<file path="src/rtl/imm_encoder_pkg.sv">
// -----------------------------------------------------------------------------
// imm_encoder_pkg
// Shared immediate-format definitions used by the immediate encoder, extender
// and decoder.
//   imm_src_t      : ImmSrc format code (I, S, B, U, J; 101-111 are illegal)
//   IMM*_MIN/MAX   : signed range limits of each immediate format
// -----------------------------------------------------------------------------
package imm_encoder_pkg;

    typedef enum logic [2:0] {
        IMM_I = 3'd0,
        IMM_S = 3'd1,
        IMM_B = 3'd2,
        IMM_U = 3'd3,
        IMM_J = 3'd4
    } imm_src_t;

    // 12-bit signed immediate (I and S formats)
    localparam int IMM12_MIN = -2048;
    localparam int IMM12_MAX = 2047;
    // 13-bit signed, even byte offset (B format)
    localparam int IMMB_MIN  = -4096;
    localparam int IMMB_MAX  = 4094;
    // 21-bit signed, even byte offset (J format)
    localparam int IMMJ_MIN  = -(1 << 20);
    localparam int IMMJ_MAX  = (1 << 20) - 2;

endpackage

</file>
<file path="src/rtl/imm_range_check.sv">
// -----------------------------------------------------------------------------
// imm_range_check
// Combinational check that an immediate is representable in a given format.
//   ImmSrc : input  [2:0]  format code (imm_src_t encoding, 101-111 illegal)
//   ImmIn  : input  [31:0] signed immediate, two's complement
//   err    : output        1 when the immediate does not fit the format or the
//                          format code is illegal
// -----------------------------------------------------------------------------
module imm_range_check
    import imm_encoder_pkg::*;
(
    input  logic [2:0]  ImmSrc,
    input  logic [31:0] ImmIn,
    output logic        err
);

    logic signed [31:0] immSigned;
    logic               in12;
    logic               inB;
    logic               inJ;
    imm_src_t           src;

    assign immSigned = $signed(ImmIn);
    assign src       = imm_src_t'(ImmSrc);

    assign in12 = (immSigned >= IMM12_MIN) && (immSigned <= IMM12_MAX);
    // B and J encodings drop bit 0, so odd offsets cannot be represented.
    assign inB  = (immSigned >= IMMB_MIN) && (immSigned <= IMMB_MAX) && !ImmIn[0];
    assign inJ  = (immSigned >= IMMJ_MIN) && (immSigned <= IMMJ_MAX) && !ImmIn[0];

    always_comb begin
        err = 1'b1;
        case (src)
            IMM_I, IMM_S: err = !in12;
            IMM_B:        err = !inB;
            // U holds only the upper 20 bits; the low 12 must already be zero.
            IMM_U:        err = (ImmIn[11:0] != 12'd0);
            IMM_J:        err = !inJ;
            default:      err = 1'b1;
        endcase
    end

endmodule

</file>
<file path="src/rtl/imm_encoder.sv">
// -----------------------------------------------------------------------------
// imm_encoder
// Places a signed immediate into the immediate fields of a base instruction
// word (inverse of the immediate extender) and flags immediates the chosen
// format cannot represent. Two-stage valid/ready pipeline:
//   stage 1 registers the request and the range/alignment check result,
//   stage 2 registers the encoded instruction and error flag.
//
// Ports:
//   clk, rst_n          : clock (rising edge), asynchronous active-low reset
//   in_valid / in_ready : request handshake
//   ImmSrc              : [2:0] format code (000 I, 001 S, 010 B, 011 U, 100 J)
//   ImmIn               : [31:0] signed immediate
//   BaseInstr           : [31:0] instruction word; immediate bits are ignored
//   out_valid/out_ready : result handshake
//   InstrOut            : [31:0] encoded instruction
//   ImmErr              : immediate not representable or ImmSrc illegal
//   EncCount            : [CNT_W-1:0] results accepted by consumer (saturating)
//   ErrCount            : [CNT_W-1:0] accepted results with ImmErr=1 (saturating)
//
// Handshake: a transfer happens on a rising edge where valid and ready are both
// high. While out_valid=1 and out_ready=0 the result is held unchanged.
// in_ready depends on out_ready combinationally but never on in_valid.
// -----------------------------------------------------------------------------
module imm_encoder
    import imm_encoder_pkg::*;
#(
    parameter int CNT_W = 16
) (
    input  logic             clk,
    input  logic             rst_n,
    input  logic             in_valid,
    output logic             in_ready,
    input  logic [2:0]       ImmSrc,
    input  logic [31:0]      ImmIn,
    input  logic [31:0]      BaseInstr,
    output logic             out_valid,
    input  logic             out_ready,
    output logic [31:0]      InstrOut,
    output logic             ImmErr,
    output logic [CNT_W-1:0] EncCount,
    output logic [CNT_W-1:0] ErrCount
);

    logic        rstDone;
    logic        s1Valid;
    logic [2:0]  s1Src;
    logic [31:0] s1Imm;
    logic [31:0] s1Base;
    logic        s1Err;
    logic        s2Valid;
    logic        s2CanLoad;
    logic        rangeErr;
    logic [31:0] fieldImm;
    logic [31:0] placed;

    imm_range_check uRangeCheck (
        .ImmSrc (ImmSrc),
        .ImmIn  (ImmIn),
        .err    (rangeErr)
    );

    assign s2CanLoad = !s2Valid || out_ready;
    // rstDone keeps the input closed for the first cycle after reset release.
    assign in_ready  = rstDone && (!s1Valid || s2CanLoad);
    assign out_valid = s2Valid;

    always_ff @(posedge clk or negedge rst_n) begin
        if (!rst_n) begin
            rstDone <= 1'b0;
        end else begin
            rstDone <= 1'b1;
        end
    end

    // Stage 1: capture request and its range/alignment verdict.
    always_ff @(posedge clk or negedge rst_n) begin
        if (!rst_n) begin
            s1Valid <= 1'b0;
            s1Src   <= 3'd0;
            s1Imm   <= 32'd0;
            s1Base  <= 32'd0;
            s1Err   <= 1'b0;
        end else if (in_ready) begin
            s1Valid <= in_valid;
            if (in_valid) begin
                s1Src  <= ImmSrc;
                s1Imm  <= ImmIn;
                s1Base <= BaseInstr;
                s1Err  <= rangeErr;
            end
        end
    end

    // Field placement. An erroring legal format gets zeroed immediate fields;
    // an illegal format passes the base word through untouched.
    always_comb begin
        fieldImm = s1Err ? 32'd0 : s1Imm;
        placed   = s1Base;
        case (imm_src_t'(s1Src))
            IMM_I: placed[31:20] = fieldImm[11:0];
            IMM_S: begin
                placed[31:25] = fieldImm[11:5];
                placed[11:7]  = fieldImm[4:0];
            end
            IMM_B: begin
                placed[31]    = fieldImm[12];
                placed[30:25] = fieldImm[10:5];
                placed[11:8]  = fieldImm[4:1];
                placed[7]     = fieldImm[11];
            end
            IMM_U: placed[31:12] = fieldImm[31:12];
            IMM_J: begin
                placed[31]    = fieldImm[20];
                placed[30:21] = fieldImm[10:1];
                placed[20]    = fieldImm[11];
                placed[19:12] = fieldImm[19:12];
            end
            default: placed = s1Base;
        endcase
    end

    // Stage 2: output register, loads only when empty or being drained.
    always_ff @(posedge clk or negedge rst_n) begin
        if (!rst_n) begin
            s2Valid  <= 1'b0;
            InstrOut <= 32'd0;
            ImmErr   <= 1'b0;
        end else if (s2CanLoad) begin
            s2Valid <= s1Valid;
            if (s1Valid) begin
                InstrOut <= placed;
                ImmErr   <= s1Err;
            end
        end
    end

    // Saturating statistics, counted on consumer acceptance.
    always_ff @(posedge clk or negedge rst_n) begin
        if (!rst_n) begin
            EncCount <= '0;
            ErrCount <= '0;
        end else if (s2Valid && out_ready) begin
            if (EncCount != {CNT_W{1'b1}}) begin
                EncCount <= EncCount + CNT_W'(1);
            end
            if (ImmErr && (ErrCount != {CNT_W{1'b1}})) begin
                ErrCount <= ErrCount + CNT_W'(1);
            end
        end
    end

endmodule
</file>
<file path="config.mk">
export PLATFORM = asap7
export DESIGN_NAME = imm_encoder
export DESIGN_NICKNAME = d
export VERILOG_FILES = /design/src/rtl/imm_encoder_pkg.sv /design/src/rtl/imm_range_check.sv /design/src/rtl/imm_encoder.sv
export SDC_FILE = /design/constraint.sdc
export NUM_CORES = 1
export LEC_CHECK = 0
export ABC_AREA = 0
export BUFFER_PORTS_ARGS = -buffer_cell BUFx2_ASAP7_75t_R
export CAP_MARGIN = 20
export CELL_PAD_IN_SITES_DETAIL_PLACEMENT = 0
export CELL_PAD_IN_SITES_GLOBAL_PLACEMENT = 1
export CORE_UTILIZATION = 49
export CORNER = BC
export CTS_CLUSTER_DIAMETER = 15
export CTS_CLUSTER_SIZE = 28
export DETAILED_ROUTE_END_ITERATION = 16
export PLACE_DENSITY_LB_ADDON = 0.2
export SYNTH_ARGS = -nofsm -noshare
export SYNTH_HDL_FRONTEND = slang
export SYNTH_SLANG_ARGS = --single-unit
export TNS_END_PERCENT = 1
</file>
<file path="constraint.sdc">
# times in ps, capacitances in fF
create_clock -name clk -period 570 [get_ports clk]
set_input_delay 142.5 -clock clk [delete_from_list [all_inputs] [get_ports clk]]
set_output_delay 142.5 -clock clk [all_outputs]
set_load 1 [all_outputs]
</file>
==> After elaboration in Yosys (flattened, before gate mapping) <==
Index checks and enable logic that the tools add are counted.
{ "classes": {"addsub": 2, "magnitude_cmp": 6, "eq_ne": 10, "mux": 6, "n_reduce_logical": 26} }
{ "op_table": {"columns": ["cell", "count"], "rows": [
  ["$add 16x1->16 const B", 2],
  ["$ge 32x12->1 const B", 1],
  ["$ge 32x13->1 const B", 1],
  ["$ge 32x21->1 const B", 1],
  ["$le 32x12->1 const B", 1],
  ["$le 32x13->1 const B", 1],
  ["$le 32x21->1 const B", 1],
  ["$mux 32", 1],
  ["$ne 16x16->1 const B", 2],
  ["$pmux 7 s4", 1],
  ["$pmux 5 s3", 1],
  ["$eq 3x2->1 const B", 4],
  ["$reduce_bool 12->1", 1],
  ["$pmux 5 s2", 1],
  ["$logic_and 1x1->1", 8],
  ["$mux 8", 1],
  ["$reduce_and 2->1", 4],
  ["$eq 3x1->1 const B", 2],
  ["$eq 3x3->1 const B", 2],
  ["$logic_not 1->1", 6],
  ["$logic_not 3->1", 2],
  ["$reduce_or 2->1", 3],
  ["$pmux 1 s4", 1],
  ["$logic_or 1x1->1", 2]
]} }
{ "word_totals": {"regBits": 136, "input_bits": 71, "out_inout_bits": 67} }

==> Depth between registers and ports, before layout <==
Gate-level depths: netlist of the first run.
{ "logic_depth": {"ltp_word": 5, "depth_mapped": 7} }

==> By module <==
Synthesis of the first run repeated with hierarchy kept, for this count alone.
{ "hier_totals": {"cells_unflattened": 632, "area_unflattened_um2": 96.228} }
{ "modules_own_cells": {"columns": ["mod", "instances", "cells_per_inst", "area_each_um2"], "rows": [
  ["imm_encoder", 1, 600, 93.137],
  ["imm_range_check", 1, 32, 3.091]
]} }

==> Least setup slack after synthesis of the first run <==
No wires, ideal clock.
{ "synth_path": {"path_type": "input-to-output", "startpoint": "input out_ready", "endpoint": "output in_ready", "arrival_time_ps": 212.3, "required_ps": 427.5, "setup_slack_ps": 215.2, "stages": 3, "cell_sequence": "NOR2x1 AOI21x1 BUFx2"} }
{ "synth_via": {"elab_chain_len": 3} }
{ "synth_lines": {"columns": ["element", "line_no", "text"], "rows": [
  ["start: declaration", "imm_encoder.sv:38", "input logic out_ready,"],
  ["$logic_or 1x1->1", "imm_encoder.sv:63", "assign s2CanLoad = !s2Valid || out_ready;"],
  ["$logic_or 1x1->1", "imm_encoder.sv:65", "assign in_ready = rstDone && (!s1Valid || s2CanLoad);"],
  ["$logic_and 1x1->1", "imm_encoder.sv:65", null],
  ["end: declaration", "imm_encoder.sv:33", "output logic in_ready,"]
]} }
No other way between the ends.

==> Worst setup path in the final report of the first run <==
Ends and elaborated chain as after synthesis.

==> reports/results.ini, run 1 <==
[final_layout]
final_cell_mix=137 x TIEHIx1, 137 x BUFx2, 136 x DFFASRHQNx1
fin_cells=1025
fillers=1088
finalInstanceArea_sq_um=119
drive_above_1_share_pct=28.0
antenna_cells=0
area_growth_pct=22.9
nets=981

[placement]
place_area_sq_um=114
io_buffers=137
place_congestion=0.572
dp.cells=993
dpl.hpwl_mm=1.48

[global_route]
grt_first_pass_wirelength_mm=3.23
grt_max_degree=86
grt_pass1_vias=6617
grt_usage_pct=9.60
grt_overflow=0

[timing]
finClkSkew_ps=3.54
fin_setup_tns_ps=0
rsz0062_at_grt=false
period_needed_ps=392
slew_headroom_pct=36.8
worst_slew_pin_slew_ps=202
fmax_ghz=2.55
whs_ps=39.4
period_share_pct=68.8
finalHoldViolCount=0
slew_viol_final=0
setup_violations=0

[clock_tree]
ctsResizeCount=0
cts_buffers=17
root_buffer=BUFx4
cts_sinks=136
ctsLongestPathBuffers=2
cts_tree=built
clk_latency_ps=62
clk_pin_slew_ps=11
cts_max_level=4
postCtsHoldBufs=0
cts_setup_buffers=0

[pwr]
ir_worst_vdd_mv=2.64
clock_power_share_pct=31.7
power-per-cell-area_mw_per_mm2=10000
finalPower_mw=1.20
combPwrFrac_pct=27.3
switching_share_pct=31.7
power.switching_uw=380
p_leak_nw=56.3
p_int_uw=818
p_seq_share_pct=40.9

[setup_path]
critical_path.top_delay_family=buffers and inverters
reg2reg_depth=7
critPathMaxFanout=28
r2r_slack_ps=290
arrival_ps=250
critPathLaunchType=input port
slowest_stage=BUFx3
worstSetupPathType=input port to output pin
reg2reg_to=s1Imm[17]$_DFFE_PN0P_
cp_common_cell=BUFx2
rr_startpoint=s1Valid$_DFFE_PN0P_
critical_path_required_ps=428
cp-end-kind=output pin
max_stage_delay_ps=29
cp_num_buf_inv=3
critical_path.cell_chain=BUFx2 > NOR2x1 > AOI21x1 > BUFx3 > BUFx2

[min_path]
min-delay-path-class=flip-flop to flip-flop
min_from=InstrOut[9]$_DFFE_PN0P_
hold-path-cell-count=1
min_delay_worst_endpoint=InstrOut[9]$_DFFE_PN0P_

[die]
dieArea_sq_um=258
initial_core_util_pct=50.2
die_y_microns=16.1
die_w_microns=16.1
io_pins=138
row_count=51
core_area_sq_um=193

[routing]
routedWlPerCell_microns=1.94
final_antenna_net_count=0
drt_iter0_markers=150
first_pass_iters=4
viasPerCell=6.71
wirelength_mm=1.99
num_vias=6882
drcViolationCount=0

[synth]
synth_cells=646
avgSynthCellArea_sq_um=0.150
ys_ff_latch=136
yosysUniqueCellTypes=35
ys_seq_area_share_pct=53.1
syn_area_sq_um=97.1
ys.warnings.count=1

[outcome]
outcome=completed

[flow_run]
maxCapViolCount=0

[per-stage QoR]
step	setup slack, ps	utilization, %
4_1_cts	183	61.7
3_3_place_gp	185	58.9
3_5_place_dp	183	58.9
6_report	178	61.7
5_1_grt	175	61.7
2_1_floorplan	215	-
[kinds of logic after synthesis]
kind of cell	share of synthesized area (%)
AOI/OAI and AO/OA	18.1
DFF	53.1
buffers and inverters	6.71
xor gates and xnor gates	3.35
other	0.0451
and+or+nand+nor	18.6
adders and majority gates	0.135
[Yosys cell counts]
| master | n | area [sq um] |
|---|---|---|
| OR2x2 | 9 | 0.787 |
| NAND3x1 | 6 | 0.962 |
| NOR3x1 | 2 | 0.321 |
| BUFx3 | 1 | 0.0875 |
| TIEHIx1 | 1 | 0.0437 |
| MAJx2 | 1 | 0.131 |
| OR4x2 | 1 | 0.117 |
| AND3x1 | 25 | 2.19 |
| OR3x1 | 31 | 2.71 |
| INVx1 | 94 | 4.11 |
| DFFASRHQNx1 | 136 | 51.6 |
| OAI21x1 | 12 | 1.40 |
| BUFx5 | 1 | 0.117 |
| XNOR2x2 | 16 | 2.57 |
| OA31x2 | 1 | 0.219 |
| OA21x2 | 10 | 1.02 |
| XNOR2x1 | 3 | 0.525 |
| OA211x2 | 24 | 2.80 |
| AOI21x1 | 26 | 3.03 |
| AO22x1 | 1 | 0.131 |
| OR4x1 | 14 | 1.43 |
| AO32x1 | 6 | 0.700 |
| AND4x1 | 6 | 0.612 |
| BUFx4f | 2 | 0.233 |
| AO21x1 | 82 | 7.17 |
| OR3x2 | 3 | 0.306 |
| NAND2x1 | 32 | 2.80 |
| OA22x2 | 5 | 0.729 |
| BUFx2 | 27 | 1.97 |
| OR5x1 | 4 | 0.467 |
| AO221x1 | 1 | 0.146 |
| AND2x2 | 14 | 1.22 |
| NOR2x1 | 47 | 4.11 |
| OA222x2 | 1 | 0.175 |
| XOR2x2 | 1 | 0.160 |
[flip-flops by register name, summed over array words and instances, names as in the netlist]
| signal | flops |
|---|---|
| EncCount | 16 |
| s1Imm | 32 |
| ErrCount | 16 |
| s1Src | 3 |
| s1Valid | 1 |
| s1Base | 32 |
| InstrOut | 32 |
| rstDone | 1 |
| s1Err | 1 |
| ImmErr | 1 |
| out_valid | 1 |
[final cells by class]
cell class	instances	area (sq um)	share of cell area, %
well taps	102	2.97	2.49
multi-input cells	384	38.9	32.7
repair buffers	140	10.4	8.70
clock inverters	8	0.700	0.587
inverters	94	4.11	3.45
flip-flops and latches	136	51.6	43.2
tie cells	137	5.99	5.02
clock buffers	24	4.61	3.86
[how the worst max path moves through the flow]
| stage | from | slack, ps | end | cells after the start |
|---|---|---|---|---|
| floorplan | out_ready | 215 | in_ready | 3 |
| global placement | out_ready | 185 | in_ready | 5 |
| detailed placement | out_ready | 183 | in_ready | 5 |
| CTS | out_ready | 183 | in_ready | 5 |
| global route | out_ready | 175 | in_ready | 5 |
| finish | out_ready | 178 | in_ready | 5 |
[metal layers]
layer / wire [microns] / part of all wire [%] / global-route usage [%] / up-vias
M1: - / - / - / 2549
M5: 98 / 4.9 / 3.69 / 0
M2: 732 / 37 / 21.7 / 3775
M7: 0 / 0 / 0 / -
M3: 970 / 49 / 19.1 / 456
M6: 0 / 0 / 0 / 0
M4: 183 / 9.2 / 2.85 / 102
[power groups by stage]
stage                     logic, mW  clock network [mW]  registers (mW)
final                         0.328               0.380           0.490
after detailed placement      0.329                   0           0.497
after global placement        0.324                   0           0.495
after floorplan               0.242                   0           0.479
after global routing          0.346               0.396           0.496
after CTS                     0.330               0.384           0.490
No activity file was read; power rests on OpenSTA's default activity.
==> run 2, diff against run 1 <==
--- a/config.mk
+++ b/config.mk
@@ -5,12 +5,12 @@
 export SDC_FILE = /design/constraint.sdc
 export NUM_CORES = 1
 export LEC_CHECK = 0
-export ABC_AREA = 0
+export ABC_AREA = 1
 export BUFFER_PORTS_ARGS = -buffer_cell BUFx2_ASAP7_75t_R
 export CAP_MARGIN = 20
 export CELL_PAD_IN_SITES_DETAIL_PLACEMENT = 0
 export CELL_PAD_IN_SITES_GLOBAL_PLACEMENT = 1
-export CORE_UTILIZATION = 49
+export CORE_UTILIZATION = 41
 export CORNER = BC
 export CTS_CLUSTER_DIAMETER = 15
 export CTS_CLUSTER_SIZE = 28
==> constraint.sdc (replaced) <==
# times in ps, capacitances in fF
create_clock -name clk -period 340 [get_ports clk]
set_input_delay 85 -clock clk [delete_from_list [all_inputs] [get_ports clk]]
set_output_delay 85 -clock clk [all_outputs]
set_load 1 [all_outputs]
==> run 2 against run 1 <==
Compared with the run above: global-route usage fell by 1.5 points; via count grew 5.3%; cell area is 8.7% higher; non-clock buffer count is 10 higher; die area is 27% higher; synthesized area is 9.5% higher; final cell count is 12% higher; total power increased by 79%; clock skew up 0.82 ps; count of clock-buffer cells in the layout down 4; setup slack lost 140 ps; sequential power grew 72%; critical path type is now flip-flop to output pin; highest routed layer unchanged.
==> reports/results.ini, run 2 <==
[global_route]
grt_pass1_vias=6775
grt_max_degree=77
grt_first_pass_wirelength_mm=3.39
grt_usage_pct=8.12
grt_overflow=0

[clock_tree]
clk_latency_ps=63
cts_max_level=4
clk_pin_slew_ps=13
ctsResizeCount=0
cts_sinks=136
root_buffer=BUFx4
cts_setup_buffers=0
postCtsHoldBufs=0
cts_buffers=17
ctsLongestPathBuffers=2
cts_tree=built

[routing]
routedWlPerCell_microns=1.87
wirelength_mm=2.16
drt_iter0_markers=134
num_vias=7245
drcViolationCount=0
first_pass_iters=3
final_antenna_net_count=0
viasPerCell=6.29

[final_layout]
utilization_pct=50.7
largest_registers=InstrOut x32, s1Base x32, s1Imm x32
multi_input_area_sq_um=46.6
antenna_cells=0
area_growth_pct=22.0
final_cell_mix=137 x TIEHIx1, 137 x BUFx2, 136 x DFFASRHQNx1
fillers=1457
drive_above_1_share_pct=25.4
nets=1092
seqCellArea_sq_um=51.6

[die]
dieArea_sq_um=328
die_y_microns=18.1
row_count=59
initial_core_util_pct=41.6
die_w_microns=18.1
io_pins=138
core_area_sq_um=255

[timing]
finalHoldViolCount=0
fin_setup_tns_ps=0
slew_viol_final=0
period_share_pct=88.6
period_needed_ps=301
slew_headroom_pct=58.2
worst_slew_pin_slew_ps=134
setup_violations=0
fmax_ghz=3.32
finClkSkew_ps=4.36
whs_ps=34.3
rsz0062_at_grt=false

[synth]
synth_comb_area_leader=simple AND/OR/NAND/NOR gates
synth_largest_area_cell=DFFASRHQNx1
ys.warnings.count=1
synth_adder_area_share_pct=0
syn_area_sq_um=106
synthSimpleGateAreaFrac_pct=23.6
synthFlopType=DFFASRHQNx1
synth_compound_area_share_pct=17.6
synthTopCellsByArea=DFFASRHQNx1 49%, AO21x1 9.1%, NOR2x1 8.0%
synth_xor_area_share_pct=2.61
yosysUniqueCellTypes=39
ys_ff_latch=136
synth_cells=747
avgSynthCellArea_sq_um=0.142
post-synth-top-count-cell=DFFASRHQNx1
ys_seq_area_share_pct=48.5
synth_common_cells=136 x DFFASRHQNx1, 112 x INVx1, 111 x AO21x1
yosys.area.top_type_share_pct=48.5
async_reset_ff_share_pct=100

[pwr]
ir_worst_vdd_mv=5.84
p_leak_nw=60.8
power-per-cell-area_mw_per_mm2=16500

[setup_path]
arrival_ps=216
cp-end-kind=output pin
critPathLaunchType=flip-flop
critical_path_required_ps=255
critPathMaxFanout=23
worstSetupPathType=flip-flop to output pin

[placement]
dpl.hpwl_mm=1.65
place_congestion=0.562
io_buffers=137

[min_path]
min-delay-path-class=input port to flip-flop

[outcome]
outcome=completed

[flow_run]
maxCapViolCount=0

-- run 2: changes by cell type in the layout (fill, tap and decap cells not counted), sizes merged, moves of 11 or more --
cell	previous run	this run
OR4	15	4
XNOR2	19	0
OA211	24	8
AND3	25	59
INV	102	136
NOR2	47	103
AO21	82	111
XOR2	1	17
AOI21	26	14
OR3	34	4
-- run 2: critical path: stages (launching register included) --
cell         delay [ps]
DFFASRHQNx1          49
NOR2x1               16
AO21x1               21
INVx1                14
BUFx3                30
BUFx2                21
-- run 2: cell families (layout without fill, tap and decap cells) --
group,Yosys count,in the layout
flops,136,136
compound gates,185,185
buf+inv,156,307
xor+xnor,17,17
simple gates,252,252
other cells,1,137
-- run 2: cell type report --
cell class	instances	share of cell area [%]
sequential	136	39.8
multi-input combinational	454	35.9
timing repair buffer	150	8.68
tie	137	4.62
inverter	125	4.40
clock buffer	20	2.97
tap	118	2.65
clock inverter	12	1.00
-- run 2: power breakdown --
part | switching, mW | internal, mW | total (mW)
Combinational | 0.360 | 0.333 | 0.693
Clock | 0.266 | 0.336 | 0.602
Sequential | 0.124 | 0.721 | 0.844
Total | 0.750 | 1.39 | 2.14
-- run 2: path summary, 6_finish.rpt --
kind                                          start                        to  slack [ps]  depth (start not counted)
max reg2reg                   out_valid$_DFFE_PN0P_     s1Base[3]$_DFFE_PN0P_         110                          7
min in group asynchronous                     rst_n    s1Base[13]$_DFFE_PN0P_          35                          1
max                           out_valid$_DFFE_PN0P_                  in_ready          39                          5
min                                   BaseInstr[16]    s1Base[16]$_DFFE_PN0P_          34                          2
min reg2reg                InstrOut[12]$_DFFE_PN0P_  InstrOut[12]$_DFFE_PN0P_          39                          1
max in group asynchronous                     rst_n  InstrOut[11]$_DFFE_PN0P_         214                          2
-- run 2: routing by layer --
metal  global-route usage [%]  wire [microns]  vias to the layer above
M7                          0               0                        -
M6                          0               0                        0
M5                       2.24              63                        0
M4                       2.54             156                       75
M3                       15.7            1030                      322
M2                       19.5             914                     4022
M1                          -               -                     2826
-- run 2: metrics by stage --
| stage | worst slack (ps) | total power [mW] | cells | area, sq um |
|---|---|---|---|---|
| final | 38.9 | 2.14 | 1152 | 130 |
| after global routing | 27.6 | 2.22 | 1152 | 130 |
| after CTS | 38.6 | 2.16 | 1152 | 130 |
| after detailed placement | 57.8 | 1.56 | 1120 | 124 |
| after global placement | 57.5 | 1.55 | 1120 | 124 |
| after floorplan | 106 | 1.35 | 883 | 112 |
==> run 3, diff against run 2 <==
--- a/config.mk
+++ b/config.mk
@@ -10,7 +10,7 @@
 export CAP_MARGIN = 20
 export CELL_PAD_IN_SITES_DETAIL_PLACEMENT = 0
 export CELL_PAD_IN_SITES_GLOBAL_PLACEMENT = 1
-export CORE_UTILIZATION = 41
+export CORE_UTILIZATION = 46
 export CORNER = BC
 export CTS_CLUSTER_DIAMETER = 15
 export CTS_CLUSTER_SIZE = 28
==> constraint.sdc (replaced) <==
# times in ps, capacitances in fF
create_clock -name clk -period 300 [get_ports clk]
set_input_delay 75 -clock clk [delete_from_list [all_inputs] [get_ports clk]]
set_output_delay 75 -clock clk [all_outputs]
set_load 1 [all_outputs]
==> run 3 against run 2 <==
Compared with the run above: sequential power rose by 14%; combinational power grew 13%; via count increased by 0.48%; clock skew about the same; utilization rose by 6.8 points; total power rose by 13%; sequential cell count unchanged; wire length fell by 2.5%; non-clock buffer count stayed put.
==> reports/results.ini, run 3 (synthesis gave the netlist of run 2 again) <==
[outcome]
outcome=completed

[placement]
dpl.hpwl_mm=1.62
place_congestion=0.562
io_buffers=137

[final_layout]
antenna_cells=0
largest_registers=InstrOut x32, s1Base x32, s1Imm x32
utilization_pct=57.5
nets=1092
fillers=1310
seqCellArea_sq_um=51.6
area_growth_pct=21.5
final_cell_mix=137 x TIEHIx1, 137 x BUFx2, 136 x DFFASRHQNx1
multi_input_area_sq_um=46.6
drive_above_1_share_pct=25.4

[die]
core_area_sq_um=225
io_pins=138
initial_core_util_pct=47.3
row_count=55
die_y_microns=17.2
dieArea_sq_um=296
die_w_microns=17.2

[clock_tree]
cts_buffers=17
root_buffer=BUFx4
postCtsHoldBufs=0
ctsResizeCount=0
ctsLongestPathBuffers=2
clk_pin_slew_ps=12
clk_latency_ps=63
cts_setup_buffers=0
cts_tree=built
cts_sinks=136
cts_max_level=4

[setup_path]
critPathMaxFanout=8
critPathLaunchType=flip-flop
r2r_slack_ps=58
arrival_ps=198
critical_path_required_ps=225
max_stage_delay_ps=49
critical_path.cell_chain=NOR2x1 > AO21x1 > INVx1 > BUFx2
cp_num_buf_inv=2
cp-end-kind=output pin
worstSetupPathType=flip-flop to output pin
critical_path.top_delay_family=flip-flops
slowest_stage=DFFASRHQNx1

[pwr]
ir_worst_vdd_mv=6.05
p_leak_nw=60.8
power-per-cell-area_mw_per_mm2=18700

[global_route]
grt_overflow=0
grt_first_pass_wirelength_mm=3.39
grt_usage_pct=8.80
grt_max_degree=77
grt_pass1_vias=6882

[timing]
finClkSkew_ps=4.32
setup_violations=0
worst_slew_pin_slew_ps=127
rsz0062_at_grt=false
period_needed_ps=273
fin_setup_tns_ps=0
period_share_pct=90.9
slew_headroom_pct=60.3
fmax_ghz=3.67
slew_viol_final=0
finalHoldViolCount=0

[routing]
drcViolationCount=0
drt_iter0_markers=138
routedWlPerCell_microns=1.84
num_vias=7280
final_antenna_net_count=0
first_pass_iters=3
viasPerCell=6.36
wirelength_mm=2.10

[min_path]
min-delay-path-class=input port to asynchronous set/reset pin

[flow_run]
maxCapViolCount=0

[run 3: changes by cell type in the layout (fill, tap and decap cells not counted), sizes merged]
cell     delta
BUF         -1
INV         +2
CKINVDC     -1
[run 3: where the power goes]
group | internal [mW] | switching (mW) | total [mW] | leakage [nW]
combinational | 0.377 | 0.408 | 0.784 | 40.8
clock | 0.368 | 0.301 | 0.668 | 4.33
sequential | 0.817 | 0.142 | 0.958 | 15.6
total | 1.56 | 0.850 | 2.41 | 60.8
[run 3: final cells by class]
cell class | instances | area share, %
Clock buffer | 19 | 2.85
Clock inverter | 13 | 0.881
Inverter | 125 | 4.41
Multi-Input combinational cell | 454 | 36.1
Sequential cell | 136 | 39.9
Tap cell | 110 | 2.48
Tie cell | 137 | 4.64
Timing Repair Buffer | 150 | 8.76
[run 3: final timing paths]
check | end | start | depth (start not counted)
max in group asynchronous | s1Imm[18]$_DFFE_PN0P_ | rst_n | 2
hold / removal | EncCount[13]$_DFFE_PN0P_ | rst_n | 1
setup reg to reg | s1Base[4]$_DFFE_PN0P_ | out_valid$_DFFE_PN0P_ | 7
setup / recovery | in_ready | out_valid$_DFFE_PN0P_ | 4
hold reg to reg | EncCount[11]$_DFFE_PN0P_ | EncCount[11]$_DFFE_PN0P_ | 1
min in group clk | s1Base[15]$_DFFE_PN0P_ | BaseInstr[15] | 2
[run 3: worst reg2reg max path: cells and delay by family, from the launching register on]
family | cells | stage delay [ps]
AO/OA/AOI/OAI | 2 | 40
buffers and inverters | 2 | 57
flip-flops | 1 | 49
AND/OR/NAND/NOR | 3 | 90
[run 3: through the flow]
stage	power, mW	hold WS, ps	worst slack (ps)	cells	cell area, sq um
after CTS	2.43	17.0	27.6	1144	129
after global routing	2.50	14.6	17.7	1144	129
after global placement	1.76	39.1	38.9	1112	124
final	2.41	17.6	27.4	1144	129
after detailed placement	1.76	39.2	36.1	1112	124
after floorplan	1.53	36.9	85.9	883	112
[run 3: metal layers]
layer	GRT usage (%)	vias up	routed length, microns
M7	0	-	0
M6	0	0	0
M5	2.65	2	77
M4	2.98	85	167
M3	16.7	374	1000
M2	21.1	3994	858
M1	-	2825	-
